===== config.mk =====
export PLATFORM = ihp-sg13g2
export DESIGN_NAME = neural_cmd_sequencer_flat
export DESIGN_NICKNAME = d
export VERILOG_FILES = /design/src/rtl/neural_cmd_sequencer_if.sv /design/src/rtl/neural_cmd_sequencer.sv /design/src/flat_wrapper.sv
export SDC_FILE = /design/constraint.sdc
export NUM_CORES = 1
export LEC_CHECK = 0
export ABC_AREA = 1
export BUFFER_PORTS_ARGS = -buffer_cell sg13g2_buf_2
export CORE_UTILIZATION = 59
export CTS_CLUSTER_SIZE = 8
export DETAILED_ROUTE_END_ITERATION = 7
export PLACE_DENSITY = 0.82
export REMOVE_ABC_BUFFERS = 1
export SLEW_MARGIN = 20
export SYNTH_ARGS = -nofsm -noshare
export SYNTH_HDL_FRONTEND = slang
export SYNTH_SLANG_ARGS = --single-unit

===== constraint.sdc =====
create_clock -name clk -period 1.3 [get_ports clk]
set_input_delay 0.065 -clock clk [delete_from_list [all_inputs] [get_ports clk]]
set_output_delay 0.065 -clock clk [all_outputs]
set_load 0.02 [all_outputs]

===== src/rtl/neural_cmd_sequencer_if.sv =====
// neural_cmd_sequencer_if: host command push port and result pop port, both valid/ready.
interface neural_cmd_sequencer_if;
    logic        cmd_valid;
    logic        cmd_ready;
    logic        cmd_type;
    logic [15:0] cmd_data;
    logic        res_valid;
    logic        res_ready;
    logic [15:0] res_data;
    modport master (output cmd_valid, cmd_type, cmd_data, res_ready, input cmd_ready, res_valid, res_data);
    modport slave  (input cmd_valid, cmd_type, cmd_data, res_ready, output cmd_ready, res_valid, res_data);
endinterface


===== src/rtl/neural_cmd_sequencer.sv =====
// neural_cmd_sequencer: buffers host commands and turns them into accelerator load/compute strobes.
// Optional WAIT watchdog enabled by defining NEURAL_CMD_SEQ_TIMEOUT_EN.
module neural_cmd_sequencer #(
    parameter int FIFO_DEPTH   = 8,
    parameter int WEIGHT_COUNT = 128
`ifdef NEURAL_CMD_SEQ_TIMEOUT_EN
    , parameter int TIMEOUT_CYCLES = 1024
`endif
) (
    input  logic                            clk,
    input  logic                            rst,
    neural_cmd_sequencer_if.slave           bus,
    output logic                            o_weight_load,
    output logic [15:0]                     o_weight_data,
    output logic                            o_compute_start,
    output logic [15:0]                     o_input_data,
    input  logic [15:0]                     i_output_data,
    input  logic                            i_compute_done,
    output logic                            o_busy,
    output logic [$clog2(WEIGHT_COUNT)-1:0] o_weight_cnt,
    output logic                            o_weights_full,
    output logic                            o_timeout_err
);
    localparam int AW = $clog2(FIFO_DEPTH);
    localparam int CW = $clog2(WEIGHT_COUNT);
    typedef enum logic [1:0] {IDLE, LOAD, START, WAIT} state_t;
    state_t          r_state, w_next;
    logic [16:0]     r_mem [FIFO_DEPTH];
    logic [AW:0]     r_wr_ptr, r_rd_ptr;
    logic            w_full, w_empty, w_push, w_pop, w_expire;
    logic [16:0]     w_head;
    logic            r_res_valid, r_weight_load, r_compute_start, r_weights_full;
    logic [15:0]     r_res_data, r_weight_data, r_input_data;
    logic [CW-1:0]   r_weight_cnt;

    assign w_empty         = r_wr_ptr == r_rd_ptr;
    assign w_full          = (r_wr_ptr[AW] != r_rd_ptr[AW]) && (r_wr_ptr[AW-1:0] == r_rd_ptr[AW-1:0]);
    assign w_push          = bus.cmd_valid && !w_full;
    assign w_head          = r_mem[r_rd_ptr[AW-1:0]];
    assign bus.cmd_ready   = !w_full;
    assign bus.res_valid   = r_res_valid;
    assign bus.res_data    = r_res_data;
    assign o_weight_load   = r_weight_load;
    assign o_weight_data   = r_weight_data;
    assign o_compute_start = r_compute_start;
    assign o_input_data    = r_input_data;
    assign o_weight_cnt    = r_weight_cnt;
    assign o_weights_full  = r_weights_full;
    assign o_busy          = (r_state != IDLE) || !w_empty;

`ifdef NEURAL_CMD_SEQ_TIMEOUT_EN
    localparam int TW = $clog2(TIMEOUT_CYCLES + 1);
    logic [TW-1:0] r_tcnt;
    logic          r_timeout_err;
    // counter is zero on the first WAIT cycle, so expiry lands on the TIMEOUT_CYCLES-th one
    assign w_expire      = (r_state == WAIT) && !i_compute_done && (r_tcnt == TW'(TIMEOUT_CYCLES - 1));
    assign o_timeout_err = r_timeout_err;
    always_ff @(posedge clk) begin
        if (rst) begin
            r_tcnt        <= '0;
            r_timeout_err <= 1'b0;
        end else begin
            r_tcnt <= (r_state == WAIT) ? r_tcnt + 1'b1 : '0;
            if (w_expire) r_timeout_err <= 1'b1;
        end
    end
`else
    assign w_expire      = 1'b0;
    assign o_timeout_err = 1'b0;
`endif

    always_ff @(posedge clk) begin
        if (w_push) r_mem[r_wr_ptr[AW-1:0]] <= {bus.cmd_type, bus.cmd_data};
    end

    // samples stall at the head while an unconsumed result is held
    always_comb begin
        w_next = r_state;
        w_pop  = 1'b0;
        case (r_state)
            IDLE: if (!w_empty && (!w_head[16] || !r_res_valid)) begin
                w_pop  = 1'b1;
                w_next = w_head[16] ? START : LOAD;
            end
            LOAD:    w_next = IDLE;
            START:   w_next = WAIT;
            WAIT:    w_next = (i_compute_done || w_expire) ? IDLE : WAIT;
            default: w_next = IDLE;
        endcase
    end

    always_ff @(posedge clk) begin
        if (rst) begin
            r_state         <= IDLE;
            r_wr_ptr        <= '0;
            r_rd_ptr        <= '0;
            r_weight_load   <= 1'b0;
            r_compute_start <= 1'b0;
            r_weight_data   <= '0;
            r_input_data    <= '0;
            r_weight_cnt    <= '0;
            r_weights_full  <= 1'b0;
            r_res_valid     <= 1'b0;
            r_res_data      <= '0;
        end else begin
            r_state         <= w_next;
            r_weight_load   <= w_pop && !w_head[16];
            r_compute_start <= w_pop && w_head[16];
            if (w_push) r_wr_ptr <= r_wr_ptr + 1'b1;
            if (w_pop) r_rd_ptr <= r_rd_ptr + 1'b1;
            if (w_pop && !w_head[16]) r_weight_data <= w_head[15:0];
            if (w_pop && w_head[16]) r_input_data <= w_head[15:0];
            if (r_state == LOAD) begin
                r_weight_cnt <= (r_weight_cnt == CW'(WEIGHT_COUNT - 1)) ? '0 : r_weight_cnt + 1'b1;
                if (r_weight_cnt == CW'(WEIGHT_COUNT - 1)) r_weights_full <= 1'b1;
            end
            if ((r_state == WAIT) && i_compute_done) begin
                r_res_data  <= i_output_data;
                r_res_valid <= 1'b1;
            end else if (w_expire) begin
                r_res_data  <= 16'hDEAD;
                r_res_valid <= 1'b1;
            end else if (r_res_valid && bus.res_ready) begin
                r_res_valid <= 1'b0;
            end
        end
    end
endmodule


===== src/flat_wrapper.sv =====
// flat-port wrapper written by rule: the top's interface ports become plain ports
module neural_cmd_sequencer_flat 
#(
    parameter int FIFO_DEPTH   = 8,
    parameter int WEIGHT_COUNT = 128

)
  (clk, rst, o_weight_load, o_weight_data, o_compute_start, o_input_data, i_output_data, i_compute_done, o_busy, o_weight_cnt, o_weights_full, o_timeout_err, bus_cmd_valid, bus_cmd_type, bus_cmd_data, bus_res_ready, bus_cmd_ready, bus_res_valid, bus_res_data);
  neural_cmd_sequencer_if bus_i ();
  input  logic clk;
  input  logic rst;
  output logic o_weight_load;
  output logic [15:0] o_weight_data;
  output logic o_compute_start;
  output logic [15:0] o_input_data;
  input  logic [15:0] i_output_data;
  input  logic i_compute_done;
  output logic o_busy;
  output logic [$clog2(WEIGHT_COUNT)-1:0] o_weight_cnt;
  output logic o_weights_full;
  output logic o_timeout_err;
  input wire logic [$bits(bus_i.cmd_valid)-1:0] bus_cmd_valid;
  input wire logic [$bits(bus_i.cmd_type)-1:0] bus_cmd_type;
  input wire logic [$bits(bus_i.cmd_data)-1:0] bus_cmd_data;
  input wire logic [$bits(bus_i.res_ready)-1:0] bus_res_ready;
  output wire logic [$bits(bus_i.cmd_ready)-1:0] bus_cmd_ready;
  output wire logic [$bits(bus_i.res_valid)-1:0] bus_res_valid;
  output wire logic [$bits(bus_i.res_data)-1:0] bus_res_data;
  assign bus_i.cmd_valid = bus_cmd_valid;
  assign bus_i.cmd_type = bus_cmd_type;
  assign bus_i.cmd_data = bus_cmd_data;
  assign bus_i.res_ready = bus_res_ready;
  assign bus_cmd_ready = bus_i.cmd_ready;
  assign bus_res_valid = bus_i.res_valid;
  assign bus_res_data = bus_i.res_data;
  neural_cmd_sequencer #(.FIFO_DEPTH(FIFO_DEPTH), .WEIGHT_COUNT(WEIGHT_COUNT)) u_core (.clk(clk), .rst(rst), .bus(bus_i), .o_weight_load(o_weight_load), .o_weight_data(o_weight_data), .o_compute_start(o_compute_start), .o_input_data(o_input_data), .i_output_data(i_output_data), .i_compute_done(i_compute_done), .o_busy(o_busy), .o_weight_cnt(o_weight_cnt), .o_weights_full(o_weights_full), .o_timeout_err(o_timeout_err));
endmodule

-- After elaboration in Yosys (flattened, before gate mapping)
Memory sizes are Yosys's and may differ from the RTL's. A register that Yosys moved wholly into a read port is not among the register bits.
Index checks and enable logic that the tools add are counted.
- memories kept: 1
- bits in registers: 69
- output and inout port bits: 62
- bits in writable memories: 136
- muxes and demuxes: 14
- equal/unequal tests: 8
- add/sub/neg operators: 3
- reductions and logical operators: 17
- memory list (memory ; words ; width ; read ports ; clocked after memory_dff ; write ports ; RTL line ; text):
    u_core.r_mem ; 8 ; 17 ; 1 ; 1 ; 1 ; neural_cmd_sequencer.sv:28 ; logic [16:0] r_mem [FIFO_DEPTH];
- operator list (cell ; number):
    $mux W16 ; 1
    $add A4 B1 Y4 const B ; 2
    $pmux W2 S4 ; 1
    $add A7 B1 Y7 const B ; 1
    $eq A7 B7 Y1 const B ; 1
    $logic_and A1 B1 Y1 ; 7
    $mux W7 ; 1
    $mux W1 ; 6
    $mux W2 ; 3
    $mux W3 ; 2
    $eq A2 B2 Y1 const B ; 2
    $eq A4 B4 Y1 ; 1
    $logic_not A1 Y1 ; 4
    $reduce_bool A2 Y1 ; 2
    $eq A3 B3 Y1 ; 1
    $eq A2 B1 Y1 const B ; 1
    $logic_not A2 Y1 ; 1
    $logic_or A1 B1 Y1 ; 2
    $ne A2 B1 Y1 const B ; 1
    $reduce_and A2 Y1 ; 1
    $ne A1 B1 Y1 ; 1

-- Logic depth before layout (Yosys ltp)
Gate-level depths: netlist of run 1.
- depth after elaboration: 7
- mapped depth: 13
- gate-level depth less buffers: 10

-- Least setup slack after synthesis of run 1
No wires, ideal clock.
- path kind: reg-to-reg
- start point: register u_core.r_wr_ptr[1]
- end point: memory u_core.r_mem[7][13]
- buffers on the path: 4
- library setup time: 127 ps
- period minus slack after synthesis: 1191 ps
- arrival time: 1064 ps
- setup slack: 109 ps
- cell stages (with the launch flop): 13
- path through: dfrbpq_1 buf_4 xor2_1 nor3_2 nand2b_2 nand2_2 nor2b_1 buf_4 nand2_2 buf_8 buf_8 nand2_1 o21ai_1
- longest elaborated chain between the ends: 6
- RTL lines (what ; RTL line ; text):
    from (decl) ; neural_cmd_sequencer.sv:29 ; logic [AW:0] r_wr_ptr, r_rd_ptr;
    from (signal assigned) ; neural_cmd_sequencer.sv:109 ; if (w_push) r_wr_ptr <= r_wr_ptr + 1'b1;
    $eq A3 B3 Y1 ; neural_cmd_sequencer.sv:37 ; assign w_full = (r_wr_ptr[AW] != r_rd_ptr[AW]) && (r_wr_ptr[AW-1:0] == r_rd_ptr[AW-1:0]);
    $logic_and A1 B1 Y1 ; neural_cmd_sequencer.sv:37 ;
    $logic_not A1 Y1 ; - ;
    net bus_cmd_ready ; flat_wrapper.sv:26 ; output wire logic [$bits(bus_i.cmd_ready)-1:0] bus_cmd_ready;
    $logic_and A1 B1 Y1 ; neural_cmd_sequencer.sv:38 ; assign w_push = bus.cmd_valid && !w_full;
    $mux W1 ; neural_cmd_sequencer.sv:73 ; if (w_push) r_mem[r_wr_ptr[AW-1:0]] <= {bus.cmd_type, bus.cmd_data};
    $mux W1 (not written as such) ; neural_cmd_sequencer.sv:73 ;
    to (decl) ; neural_cmd_sequencer.sv:28 ;
The timed path passes the listed nets, and every way through them passes these cells.

==> results of run 1 <==
timing repair:
item	4_1_cts	5_1_grt
cloned	0	0
setup buffers	8	13
hold buffers	14	1
gates resized for setup	12	70
endpoints found under the setup margin	46	77
pin swaps	1	11
hold endpoints to repair	16	1
per-stage QoR:
| stage | hold WS [ps] | cells | area (µm²) | TNS (ps) |
|---|---|---|---|---|
| floorplan | 118 | 1245 | 18800 | -61230 |
| global placement | 249 | 1479 | 21100 | 0 |
| detailed placement | 244 | 1480 | 21100 | -357 |
| CTS | 3.03 | 1535 | 22900 | -12.0 |
| global route | 25.8 | 1548 | 23300 | -3170 |
| finish | 30.3 | 1548 | 23300 | -144 |
state kept, by name, indices dropped and copies added, names as in the netlist, named ones only:
signal,cells
u_core.r_state,2
u_core.o_weight_load,1
u_core.o_weight_cnt,7
u_core.r_wr_ptr,4
u_core.r_mem,136
u_core.o_compute_start,1
u_core.bus.res_data,16
u_core.r_rd_ptr,4
u_core.o_weight_data,16
u_core.o_input_data,16
u_core.bus.res_valid,1
u_core.o_weights_full,1
cell families after synthesis:
family / synth area share
and+or+nand+nor: 0.232
other: 0.000786
AOI/OAI and AO/OA: 0.122
buffers and inverters: 0.0885
DFF: 0.552
xor gates and xnor gates: 0.00472
layer usage:
metal | part of all wire | GRT usage | up-vias
Metal5 | 0 | 0 | -
Metal4 | 0.053 | 0.00424 | 0
Metal3 | 0.41 | 0.160 | 311
Metal2 | 0.54 | 0.279 | 3963
Metal1 | - | - | 4426
power by group:
part	internal [mW]	switching (mW)
Clock	3.39	1.84
Combinational	2.87	3.31
Sequential	10.5	0.500
Total	16.8	5.66
area by class of cell:
| cell class | count | area, µm² | share of cell area |
|---|---|---|---|
| Clock buffer | 33 | 1390 | 0.0594 |
| Inverter | 83 | 461 | 0.0197 |
| Timing Repair Buffer | 270 | 3020 | 0.129 |
| Tie cell | 209 | 1520 | 0.0650 |
| Multi-Input combinational cell | 745 | 6770 | 0.290 |
| Sequential cell | 208 | 10200 | 0.437 |
worst max-delay path, delay by kind of cell (launching register included):
kind / cells / cell delay, ps
AND/OR/NAND/NOR: 8 / 690
flip-flops: 1 / 230
buffers and inverters: 3 / 290
worst paths after layout:
path	from	end	slack, ps	cells past startpoint
worst max-delay path	register	u_core.o_weight_data[9]	-40	11
worst min-delay path	i_output_data[12]	u_core.bus.res_data[12]	30	3
worst max register to register	register	u_core.o_weight_data[9]	-40	11
worst min register to register	u_core.r_mem[2][2]	u_core.r_mem[2][2]	280	2
placed cells by master (no fill, tap or decap), types with 17 or more instances in the layout:
master	count
sg13g2_a21oi_1	57
sg13g2_buf_1	77
sg13g2_buf_16	30
sg13g2_buf_2	129
sg13g2_buf_4	17
sg13g2_buf_8	35
sg13g2_dfrbpq_1	205
sg13g2_inv_1	80
sg13g2_nand2_1	181
sg13g2_nand2_2	43
sg13g2_nand2b_1	75
sg13g2_nand2b_2	22
sg13g2_nand3_1	72
sg13g2_nor2_1	21
sg13g2_nor2_2	21
sg13g2_nor2b_1	25
sg13g2_o21ai_1	190
sg13g2_tiehi	208
==> results.txt, run 1 <==
- The run finished, with violations left.
- The final reports fail on setup timing.
* Sequential cell area fraction in the yosys report: 0.552
- Total number of clock tree sinks: 208
- The die is 212 µm wide.
- Clock latency on the worst-skew pair: 300 ps
- Number of antenna violations at the first check in global routing: 0
* Count of state elements after synthesis: 208
- Setup repair after global routing missed its margin: true
- Of the cells placed in the final design, the portion with a size suffix greater than 1 is 0.211.
- Setup slack on the critical path of the routed design comes to -35.5 ps.
- Worst setup SP type: register
* Antenna-violating nets left: 0
- Pins over their fanout limit: 0
- Vias after detailed routing: 8700
- Dividing total power by cell area gives a power density of 961 mW/mm².
- The count of pins over their slew limit was 0.
- In this run the core area contains 46 standard-cell rows.
* Clock-pin slew reported for the worst setup and hold paths after clock tree synthesis: 30 ps
- The analysis attributes to cell leakage a power of 647 nW.
* Most area-hungry cell type in the Yosys netlist: sg13g2_dfrbpq_1
- Detail Placement HPWL: 25.0 mm
* Crit Path Max Fanout: 8
- Via count of the first global-routing pass: 8523
- First-pass GRT wire length: 57.2 mm
- Tcrit/Tclk final: 1.03
- Wire segments on Metal4 add up to 2.08 mm in the final route.
* Count of final hold-check violations: 0
* Data arrival at the endpoint of the critical path: 1500 ps
- The initial utilization of the core area, before any placement, comes to 0.603.
* Utilization after layout: 0.762
* Max frequency: 749 MHz
* DRC violations left: 0
- After global routing the overflow that remains totals 0.
* Most frequent cell on the critical path: sg13g2_nand3_1
* Number of cells produced by synthesis: 1117
* Synth-to-layout area growth: 26.5%
- STA classifies the critical path endpoint as a register.
- Filler Cells Inserted: 1209
- Clock buffers created by TritonCTS: 31
* Final Routed Wirelength: 39.1 mm
* Routed len/inst: 25.3 µm
- Worst path required time: 1470 ps
- Area of the die: 0.0449 mm²
- Post-synth top cells: sg13g2_dfrbpq_1 (208), sg13g2_nand2_1 (203), sg13g2_o21ai_1 (190), sg13g2_inv_1 (81), sg13g2_nand2b_1 (75)
- Initial DRC Count: 617
- The clock tree synthesis step divided the H-tree into 2 levels.
* Most frequent cell after synthesis: sg13g2_dfrbpq_1
- For this block, wires on Metal2 add up to 20.9 mm.
* Syn_area_per_cell: 16.5 µm²
* Number of input and output port buffers inserted: 98
- No sink is reached through more buffers than the 3 on the longest clock path.
- GRT Total Usage: 0.107
- Crit path kind: register to register
* Total Metal3 wirelength after detailed routing: 16.1 mm
* Place WS: -68.5 ps
* Final antenna diode count: 0
* CTS root buffer: sg13g2_buf_8
- Across the run, the number of max-cap violations was 0.
* Yosys warning count: 1
* Maximum vdd ir drop: 13.5 mV
- Vertical die dimension: 212 µm
- Subtracting the final worst setup slack from the clock period gives 1340 ps.
- Global placer's final weighted congestion: 0.475
* Design Power: 22.4 mW
- For this run, the detailed router's first-pass iteration total came to 5.
- 100 I/O pins were placed.
- The critical path goes through inv_4 > nand2_1 > nand3_1 > nand3_1 > nand3_1 > nand4_1 > buf_4 > buf_16 > nand2b_2 > nand2_1 > nor2b_1.
- The worst pin sits at a relative slew slack of 0.859.
* Pin slew with the least headroom to its limit: 354 ps
- Across the routed clock network, the largest skew measured is 6.62 ps.
- Master of the slowest instance on the critical path: sg13g2_dfrbpq_2
* Top cells by area, synth: sg13g2_dfrbpq_1 (55%), sg13g2_o21ai_1 (9.3%), sg13g2_nand2_1 (8.0%), sg13g2_buf_8 (3.8%), sg13g2_nand2b_1 (3.7%)
* Number of tap cells added at floorplan: 0
* Vias per Instance: 5.62
- The final layout contains 1586 nets.
* Post-synth top flop: sg13g2_dfrbpq_1
* Largest net degree at the start of global routing: 9
- Setup violations remaining at the end of the flow were counted as 9.
- The worst hold path belongs to the class input pin to register.
- After synthesis, the netlist uses 27 different library cells.
- Top-area cell type share of the netlist area: 0.552
* Clock tree from TritonCTS: done
* Placeable core region: 0.0306 mm²
- Crit-path max cell delay: 230 ps
- Mapped cell area: 0.0185 mm²
No activity file was read; power rests on OpenSTA's default activity.
==> inputs of run 2 (changes only) <==
--- a/config.mk
+++ b/config.mk
@@ -10,7 +10,7 @@
 export CORE_UTILIZATION = 59
 export CTS_CLUSTER_SIZE = 8
 export DETAILED_ROUTE_END_ITERATION = 7
-export PLACE_DENSITY = 0.82
+export PLACE_DENSITY = 0.79
 export REMOVE_ABC_BUFFERS = 1
 export SLEW_MARGIN = 20
 export SYNTH_ARGS = -nofsm -noshare
==> run 2 against run 1 <==
Global-route usage down 0.52 points. Non-clock buffer count grew 11. Critical path depth did not move. Die area is the same. Sequential share of layout area about the same. The flow now finishes without violations. Clock power about the same. Count of clock-buffer cells in the layout unchanged. Via count is 3.0% lower. Design area grew 0.12%. Largest cell class unchanged. Critical path type unchanged. Wire length fell by 8.3%. Fmax is 3.2% higher. Worst hold slack improved by 1.6 ps.
==> results.txt, run 2 (same netlist as run 1, synthesis figures left out) <==
- GRT busiest layer: Metal2 (unchanged)
- Antenna-violating nets left: 0 (unchanged)
- The maximum clock skew at final layout was 9.48 ps (was 6.62 ps).
- Final Routed Wirelength: 35.9 mm (was 39.1 mm)
- Kind of cell adding the most delay to the critical path: simple AND/OR/NAND/NOR gates (unchanged)
- Type of the worst min-delay path: input pin to register (unchanged)
- The first-pass iteration count of the detailed router is 5 (unchanged).
* Vertical die dimension: 212 µm (unchanged)
- Routed len/inst: 23.0 µm (was 25.3 µm)
- The global router's overall resource usage is 0.102 (was 0.107).
* Largest net degree at the start of global routing: 9 (unchanged)
- Power per unit of standard cell area: 946 mW/mm² (was 961 mW/mm²)
- The post-detailed-placement half-perimeter wirelength was 25.2 mm (was 25.0 mm).
- The area of the die is 0.0449 mm² (unchanged).
- Crit Path Max Fanout: 8 (unchanged)
- CTS root buffer: sg13g2_buf_8 (unchanged)
- The clock-pin slew on the worst setup and hold paths was 30 ps (about the same).
- Largest buffer count on any clock path: 3 (unchanged)
- The number of vias after detailed routing came to 8438 (was 8700).
- The diode insertion count for antenna repair is 0 (unchanged).
* Max-slew violations: 0 (unchanged)
- The kind of start point of the critical path is a register (unchanged).
- GR Util Metal2: 0.255 (was 0.279)
- The static leakage was 635 nW (was 647 nW).
- The maximum vdd drop is 12.3 mV (was 13.5 mV).
- Placeable core region: 0.0306 mm² (unchanged)
* Data arrival at the endpoint of the critical path: 1470 ps (was 1500 ps)
* Initial DRC Count: 421 (was 617)
- Nets@finish: 1597 (was 1586)
* Tmin final: 1290 ps (was 1340 ps)
* Clock buffers created by TritonCTS: 31 (unchanged)
- Final setup violation count: 0 (was 9)
- Top library cells by usage in the layout, fill and taps aside: sg13g2_tiehi (208), sg13g2_dfrbpq_1 (203), sg13g2_nand2_1 (196), sg13g2_o21ai_1 (190), sg13g2_buf_2 (125) (was sg13g2_tiehi (208), sg13g2_dfrbpq_1 (205), sg13g2_o21ai_1 (190), sg13g2_nand2_1 (181), sg13g2_buf_2 (129)).
- The sink count of the clock tree is 208 (unchanged).
- The placer's final routability congestion estimate is 0.463 (was 0.475).
* Setup slack after layout: 5.95 ps (was -35.5 ps)
- Max frequency: 773 MHz (was 749 MHz)
- The end-of-flow core utilization was 0.763 (was 0.762).
- The share of layout cells above drive strength 1 came to 0.192 (was 0.211).
* Pin slew with the least headroom to its limit: 255 ps (was 354 ps)
- The max-fanout violation count came to 0 (unchanged).
- Initial core utilization: 0.603 (unchanged)
* Die Span X: 212 µm (unchanged)
- Most common cell after layout, fill and taps aside: sg13g2_tiehi (unchanged)
* Synth-to-layout area growth: 26.7% (was 26.5%)
- The maximum level of the CTS H-tree came to 2 (unchanged).
* Cell-by-cell listing of the critical path: inv_4 > nand2_1 > nand3_1 > nand3_1 > nand3_1 > nand4_1 > buf_4 > buf_8 > nand2b_1 > nand2_1 > nor2b_1 (was inv_4 > nand2_1 > nand3_1 > nand3_1 > nand3_1 > nand4_1 > buf_4 > buf_16 > nand2b_2 > nand2_1 > nor2b_1)
- Setup repair after global routing missed its margin: true (unchanged).
- Congestion Overflow GR: 0 (unchanged)
- The number of antenna violations at the first check in global routing came to 0 (unchanged).
* Capturing element type of the critical path: register (unchanged)
- Worst path bufs/invs: 3 (unchanged)
- The number of tap cells inserted came to 0 (unchanged).
- The classification of the worst setup path was register to register (unchanged).
* First-pass GRT wire length: 54.9 mm (was 57.2 mm)
* Worst slew margin: 0.898 (was 0.859)
- I/O pin count: 100 (unchanged)
- Tcrit/Tclk final: 0.995 (was 1.03)
- The placement row count was 46 (unchanged).
- Number of input and output port buffers inserted: 98 (unchanged)
- The number of flip-flops under the largest register name is 136 (unchanged).
- Via count of the first global-routing pass: 8360 (was 8523)
- Count of final hold-check violations: 0 (unchanged)
* Max-cap violations: 0 (unchanged)
- The peak per-stage delay on the critical path is 220 ps (was 230 ps).
- The worst-skew pair later-pin latency was 310 ps (was 300 ps).
- Routing usage on Metal4: 0.00414 (was 0.00424)
- Worst path required time: 1470 ps (about the same)
- The cell with the largest stage delay on the worst path is sg13g2_dfrbpq_2 (unchanged).
- The DRC violation count after routing was 0 (unchanged).
- Most frequent cell on the critical path: sg13g2_nand3_1 (unchanged)
- Clock tree from TritonCTS: done (unchanged)
- Place WS: -71.7 ps (was -68.5 ps)
* Global Route Metal3 Usage: 0.160 (about the same)
- Vias per Instance: 5.41 (was 5.62)
* Run status: finished clean (was complete, but fails checks)
run 2: final timing paths:
path	startpoint	to	slack [ps]	cells past startpoint
worst min-delay path	i_compute_done	u_core.r_state[0]	30	4
worst min register to register	u_core.r_mem[1][2]	u_core.r_mem[1][2]	290	2
worst max-delay path	register	u_core.o_weight_data[1]	6	11
worst max register to register	register	u_core.o_weight_data[1]	6	11
run 2: per-layer routing:
metal	up-vias	share of wire	routed length, µm
Metal5	-	0.00098	35
Metal4	3	0.030	1070
Metal3	186	0.43	15500
Metal2	3804	0.54	19300
Metal1	4445	-	-
run 2: power breakdown:
part / internal, mW / switching (mW) / total [mW]
combinational: 2.85 / 3.02 / 5.87
clock: 3.39 / 1.82 / 5.21
sequential: 10.5 / 0.495 / 11.0
total: 16.8 / 5.33 / 22.1
run 2: worst register-to-register path, stage by stage, from the launching register on:
cell and delay (ps):
sg13g2_dfrbpq_2 220, sg13g2_inv_4 50, sg13g2_nand2_1 60, sg13g2_nand3_1 40, sg13g2_nand3_1 110, sg13g2_nand3_1 100, sg13g2_nand4_1 170, sg13g2_buf_4 150
sg13g2_buf_8 90, sg13g2_nand2b_1 50, sg13g2_nand2_1 60, sg13g2_nor2b_1 70
run 2: cell type report:
class / count / area (µm²)
Clock buffer: 33 / 1390
Fill cell: 1249 / 7250
Inverter: 83 / 459
Multi-Input combinational cell: 745 / 6680
Sequential cell: 208 / 10200
Tie cell: 209 / 1520
Timing Repair Buffer: 281 / 3140
run 2: through the flow:
step	TNS (ps)	std cells	hold slack (ps)	area [µm²]	total power, mW
floorplan	-61230	1245	118	18800	14.3
global placement	-172	1484	237	21200	16.1
detailed placement	-728	1484	238	21200	16.2
CTS	0	1538	2.91	22900	21.5
global route	-1780	1559	11.4	23400	23.0
finish	0	1559	31.8	23400	22.1
run 2: timing repair:
action / CTS / global route
hold endpoints to repair: 20 / 1
hold buffers: 18 / 1
setup endpoints to repair: 33 / 60
setup buffers: 3 / 20
pin swaps: 0 / 12
resized for setup: 9 / 44
==> inputs of run 3 (changes only) <==
--- a/config.mk
+++ b/config.mk
@@ -5,12 +5,11 @@
 export SDC_FILE = /design/constraint.sdc
 export NUM_CORES = 1
 export LEC_CHECK = 0
-export ABC_AREA = 1
 export BUFFER_PORTS_ARGS = -buffer_cell sg13g2_buf_2
-export CORE_UTILIZATION = 59
+export CORE_UTILIZATION = 45
 export CTS_CLUSTER_SIZE = 8
 export DETAILED_ROUTE_END_ITERATION = 7
-export PLACE_DENSITY = 0.79
+export PLACE_DENSITY = 0.62
 export REMOVE_ABC_BUFFERS = 1
 export SLEW_MARGIN = 20
 export SYNTH_ARGS = -nofsm -noshare
==> run 3 against run 2 <==
Synthesized cell count shrank 34%. Power shrank 5.8%. Clock skew shrank 2.7 ps. First-iteration DRC count shrank 57%. Global-route usage shrank 2.6 points. Wire length shrank 12%. Critical path depth shrank 3.
==> results.txt, run 3 <==
- Run status: finished clean (unchanged)
- Largest net degree at the start of global routing: 9 (unchanged)
- Final Routed Wirelength: 31.6 mm (was 35.9 mm)
* Share of final-layout standard cells stronger than drive strength 1: 0.204 (was 0.192)
- Data arrival at the endpoint of the critical path: 1440 ps (was 1470 ps)
- The commonest non-fill, non-tap cell in the layout was sg13g2_tiehi (unchanged).
- Utilization after layout: 0.572 (was 0.763)
- Clock buffers created by TritonCTS: 31 (unchanged)
* Register area: 0.0102 mm² (about the same)
* Setup repair after global routing missed its margin: true (unchanged)
- Final sum of negative setup slack: 0 ps (unchanged)
- The library cell with the highest instance count after synthesis is sg13g2_dfrbpq_1 (unchanged).
- Pins over their fanout limit: 0 (unchanged)
* Number of input and output port buffers inserted: 98 (unchanged)
- The Metal3 usage came to 0.128 (was 0.160).
- Kind of cell adding the most delay to the critical path: buffers and inverters (was simple AND/OR/NAND/NOR gates)
* Metal2 wire length: 16.7 mm (was 19.3 mm)
* Simple-gate share of the synthesized area: 0.0863 (was 0.232)
- The final count of negative-setup-slack endpoints was 0 (unchanged).
* Worst clock skew: 6.78 ps (was 9.48 ps)
- Crit Path Max Fanout: 8 (unchanged)
- Crit path kind: register to register (unchanged)
- CTS root buffer: sg13g2_buf_8 (unchanged)
* Initial DRC Count: 179 (was 421)
- Mapped cell area: 0.0177 mm² (was 0.0185 mm²)
- GR Util Metal2: 0.183 (was 0.255)
- Routed length on Metal4: 328 µm (was 1.07 mm)
* Place WS: -43.2 ps (was -71.7 ps)
* Initial core utilization: 0.455 (was 0.603)
- Number of antenna violations at the first check in global routing: 0 (unchanged)
* Crit-path max cell delay: 180 ps (was 220 ps)
* Maximum level of the CTS H-tree: 2 (unchanged)
- The count of fill cells added during filler insertion came to 2000 (was 1249).
- The number of vias after detailed routing came to 6216 (was 8438).
- The placement row count is 52 (was 46).
* Total Metal3 wirelength after detailed routing: 14.6 mm (was 15.5 mm)
- The Metal4 track demand over resource in global routing was 0 (was 0.00414).
- The average via count per standard cell is 5.51 (was 5.41).
- Final cell count without fillers: 1129 (was 1559)
- Count of final hold-check violations: 0 (unchanged)
* GRT Total Usage: 0.0765 (was 0.102)
- The number of tap cells inserted came to 0 (unchanged).
- Number of placed instances, taps included: 1065 (was 1484)
- The measured slew at the worst slew-check pin was 241 ps (was 255 ps).
* Congestion Overflow GR: 0 (unchanged)
- Worst path required time: 1470 ps (about the same)
- Antenna-violating nets left: 0 (unchanged)
- Worst path bufs/invs: 3 (unchanged)
* Sequential cell area fraction in the yosys report: 0.574 (was 0.552)
- The cell with the largest stage delay on the worst path is sg13g2_dfrbpq_1 (was sg13g2_dfrbpq_2).
- The combinational family with the most area after synthesis is multiplexers (was simple AND/OR/NAND/NOR gates).
- DR pass1 iterations: 4 (was 5)
- Vertical die dimension: 234 µm (was 212 µm)
* Top cells by area, synth: sg13g2_dfrbpq_1 (57%), sg13g2_mux2_1 (14%), sg13g2_mux4_1 (6.9%), sg13g2_nor3_1 (3.5%), sg13g2_a21oi_1 (2.8%) (was sg13g2_dfrbpq_1 (55%), sg13g2_o21ai_1 (9.3%), sg13g2_nand2_1 (8.0%), sg13g2_buf_8 (3.8%), sg13g2_nand2b_1 (3.7%))
* Tmin final: 1260 ps (was 1290 ps)
- Routed len/inst: 28.0 µm (was 23.0 µm)
- DRC violations left: 0 (unchanged)
- Die Span X: 234 µm (was 212 µm)
- Cell-by-cell listing of the critical path: xnor2_1 > nand4_1 > buf_4 > nand4_1 > nor2_2 > buf_2 > buf_2 > mux2_2 (was inv_4 > nand2_1 > nand3_1 > nand3_1 > nand3_1 > nand4_1 > buf_4 > buf_8 > nand2b_1 > nand2_1 > nor2b_1).
- Compound-Gate Fraction of Synth Area: 0.0304 (was 0.122)
* Max frequency: 792 MHz (was 773 MHz)
* First-pass GRT wire length: 48.8 mm (was 54.9 mm)
- Setup slack after layout: 36.9 ps (was 5.95 ps)
- Worst slew margin: 0.904 (was 0.898)
- Count of state elements after synthesis: 208 (unchanged)
- Leakage power figure: 1200 nW (was 635 nW)
- Capturing element type of the critical path: register (unchanged)
* Worst setup SP type: register (unchanged)
- The area of the multi-input gates is 0.00647 mm² (was 0.00668 mm²).
* Power per unit of standard cell area: 935 mW/mm² (was 946 mW/mm²)
* Nets@finish: 1167 (was 1597)
- Maximum vdd ir drop: 46.8 mV (was 12.3 mV)
* Top library cells by usage in the layout, fill and taps aside: sg13g2_tiehi (208), sg13g2_dfrbpq_1 (205), sg13g2_mux2_1 (140), sg13g2_buf_2 (117), sg13g2_nor3_1 (59) (was sg13g2_tiehi (208), sg13g2_dfrbpq_1 (203), sg13g2_nand2_1 (196), sg13g2_o21ai_1 (190), sg13g2_buf_2 (125))
* Clock-pin slew reported for the worst setup and hold paths after clock tree synthesis: 30 ps (about the same)
* I/O pin count: 100 (unchanged)
- Detail Placement HPWL: 24.0 mm (was 25.2 mm)
* Largest buffer count on any clock path: 3 (unchanged)
* Number of cells produced by synthesis: 735 (was 1117)
* Xor-xnor portion of the synthesized cell area: 0.0131 (was 0.00472)
* Max reg flops: 136 (unchanged)
- Type of the worst min-delay path: input pin to register (unchanged)
* Clock latency on the worst-skew pair: 300 ps (was 310 ps)
- Max-cap violations: 0 (unchanged)
- Total number of clock tree sinks: 208 (unchanged)
- The dominant cell type by area after synthesis was sg13g2_dfrbpq_1 (unchanged).
- Global placer's final weighted congestion: 0.478 (was 0.463)
* Area of the die: 0.0545 mm² (was 0.0449 mm²)
- Final antenna diode count: 0 (unchanged)
- The layer with the highest usage was Metal2 (unchanged).
- The CTS tree was done (unchanged).
- Library cells used by synthesis: 33 (was 27)
* Area of placed instances: 0.0203 mm² (was 0.0212 mm²)
- Yosys warning count: 1 (unchanged)
- Multiplexer share of the synthesized area: 0.231 (was 0)
- Post-synth top cells: sg13g2_dfrbpq_1 (208), sg13g2_mux2_1 (140), sg13g2_nor3_1 (68), sg13g2_a21oi_1 (54), sg13g2_nand2_1 (42) (was sg13g2_dfrbpq_1 (208), sg13g2_nand2_1 (203), sg13g2_o21ai_1 (190), sg13g2_inv_1 (81), sg13g2_nand2b_1 (75))
* Syn_area_per_cell: 24.1 µm² (was 16.5 µm²)
- The signed area change from the synthesized netlist to the final layout came to 25.6% (was 26.7%).
- The period utilization came to 0.972 (was 0.995).
- The post-route cell area came to 0.0223 mm² (was 0.0234 mm²).
- Post-synth top flop: sg13g2_dfrbpq_1 (unchanged)
- The total core area is 0.0390 mm² (was 0.0306 mm²).
- The count of pins over their slew limit was 0 (unchanged).
* Top-area cell type share of the netlist area: 0.574 (was 0.552)
- Via count of the first global-routing pass: 6878 (was 8360)
-- run 3: cell count changes after synthesis, sizes merged, moves of 9 or more --
cell / change
nand3: -65
nor3: +56
nand2b: -89
nand2: -182
mux2: +157
nand4: +9
nor2: -23
inv: -78
nor2b: -31
mux4: +32
o21ai: -187
-- run 3: worst paths after layout --
check                             start                    end  slack, ps  cells past startpoint
hold / removal         bus_cmd_data[12]    u_core.r_mem[1][12]         20                      2
setup / recovery     u_core.r_wr_ptr[0]     u_core.r_mem[3][3]         40                      8
setup reg to reg     u_core.r_wr_ptr[0]     u_core.r_mem[3][3]         40                      8
hold reg to reg   u_core.o_weights_full  u_core.o_weights_full        280                      2
-- run 3: stage by stage --
step / total power, mW / hold slack [ps]
floorplan: 13.5 / 118
global placement: 15.5 / 236
detailed placement: 15.5 / 242
CTS: 20.8 / 0.392
global route: 21.7 / 2.18
finish: 20.8 / 24.8
-- run 3: kinds of logic (layout without fill, tap and decap cells) --
group / count (synthesis) / count (layout)
buffers and inverters: 87 / 274
multiplexers: 189 / 189
AND/OR/NAND/NOR: 174 / 174
other: 2 / 209
XOR/XNOR: 16 / 16
flip-flops: 208 / 208
AO/OA/AOI/OAI: 59 / 59
-- run 3: where the power goes --
group | switching [mW] | internal (mW)
clock | 1.81 | 3.39
combinational | 2.20 | 2.32
sequential | 0.508 | 10.6
total | 4.52 | 16.3
-- run 3: layout make-up --
cell class	count	area share
repair buffers	236	0.120
inverters	5	0.00130
multi-input cells	438	0.291
clock buffers	33	0.0623
tie cells	209	0.0681
flip-flops and latches	208	0.458
-- run 3: worst reg2reg max path: stages, from the launching register on --
cell and delay [ps]:
sg13g2_dfrbpq_1 180, sg13g2_xnor2_1 120, sg13g2_nand4_1 70, sg13g2_buf_4 120
sg13g2_nand4_1 150, sg13g2_nor2_2 100, sg13g2_buf_2 120, sg13g2_buf_2 110
sg13g2_mux2_2 180
-- run 3: metal layers --
metal	up-vias	part of all wire
Metal1	3400	-
Metal2	2773	0.53
Metal3	43	0.46
Metal4	0	0.010
Metal5	-	0
-- run 3: timing repair --
action | CTS | global route
resized for setup | 7 | 29
hold buffers | 22 | 0
hold endpoints to repair | 25 | 0
setup buffers | 2 | 7
pin swaps | 3 | 7
setup endpoints to repair | 64 | 126
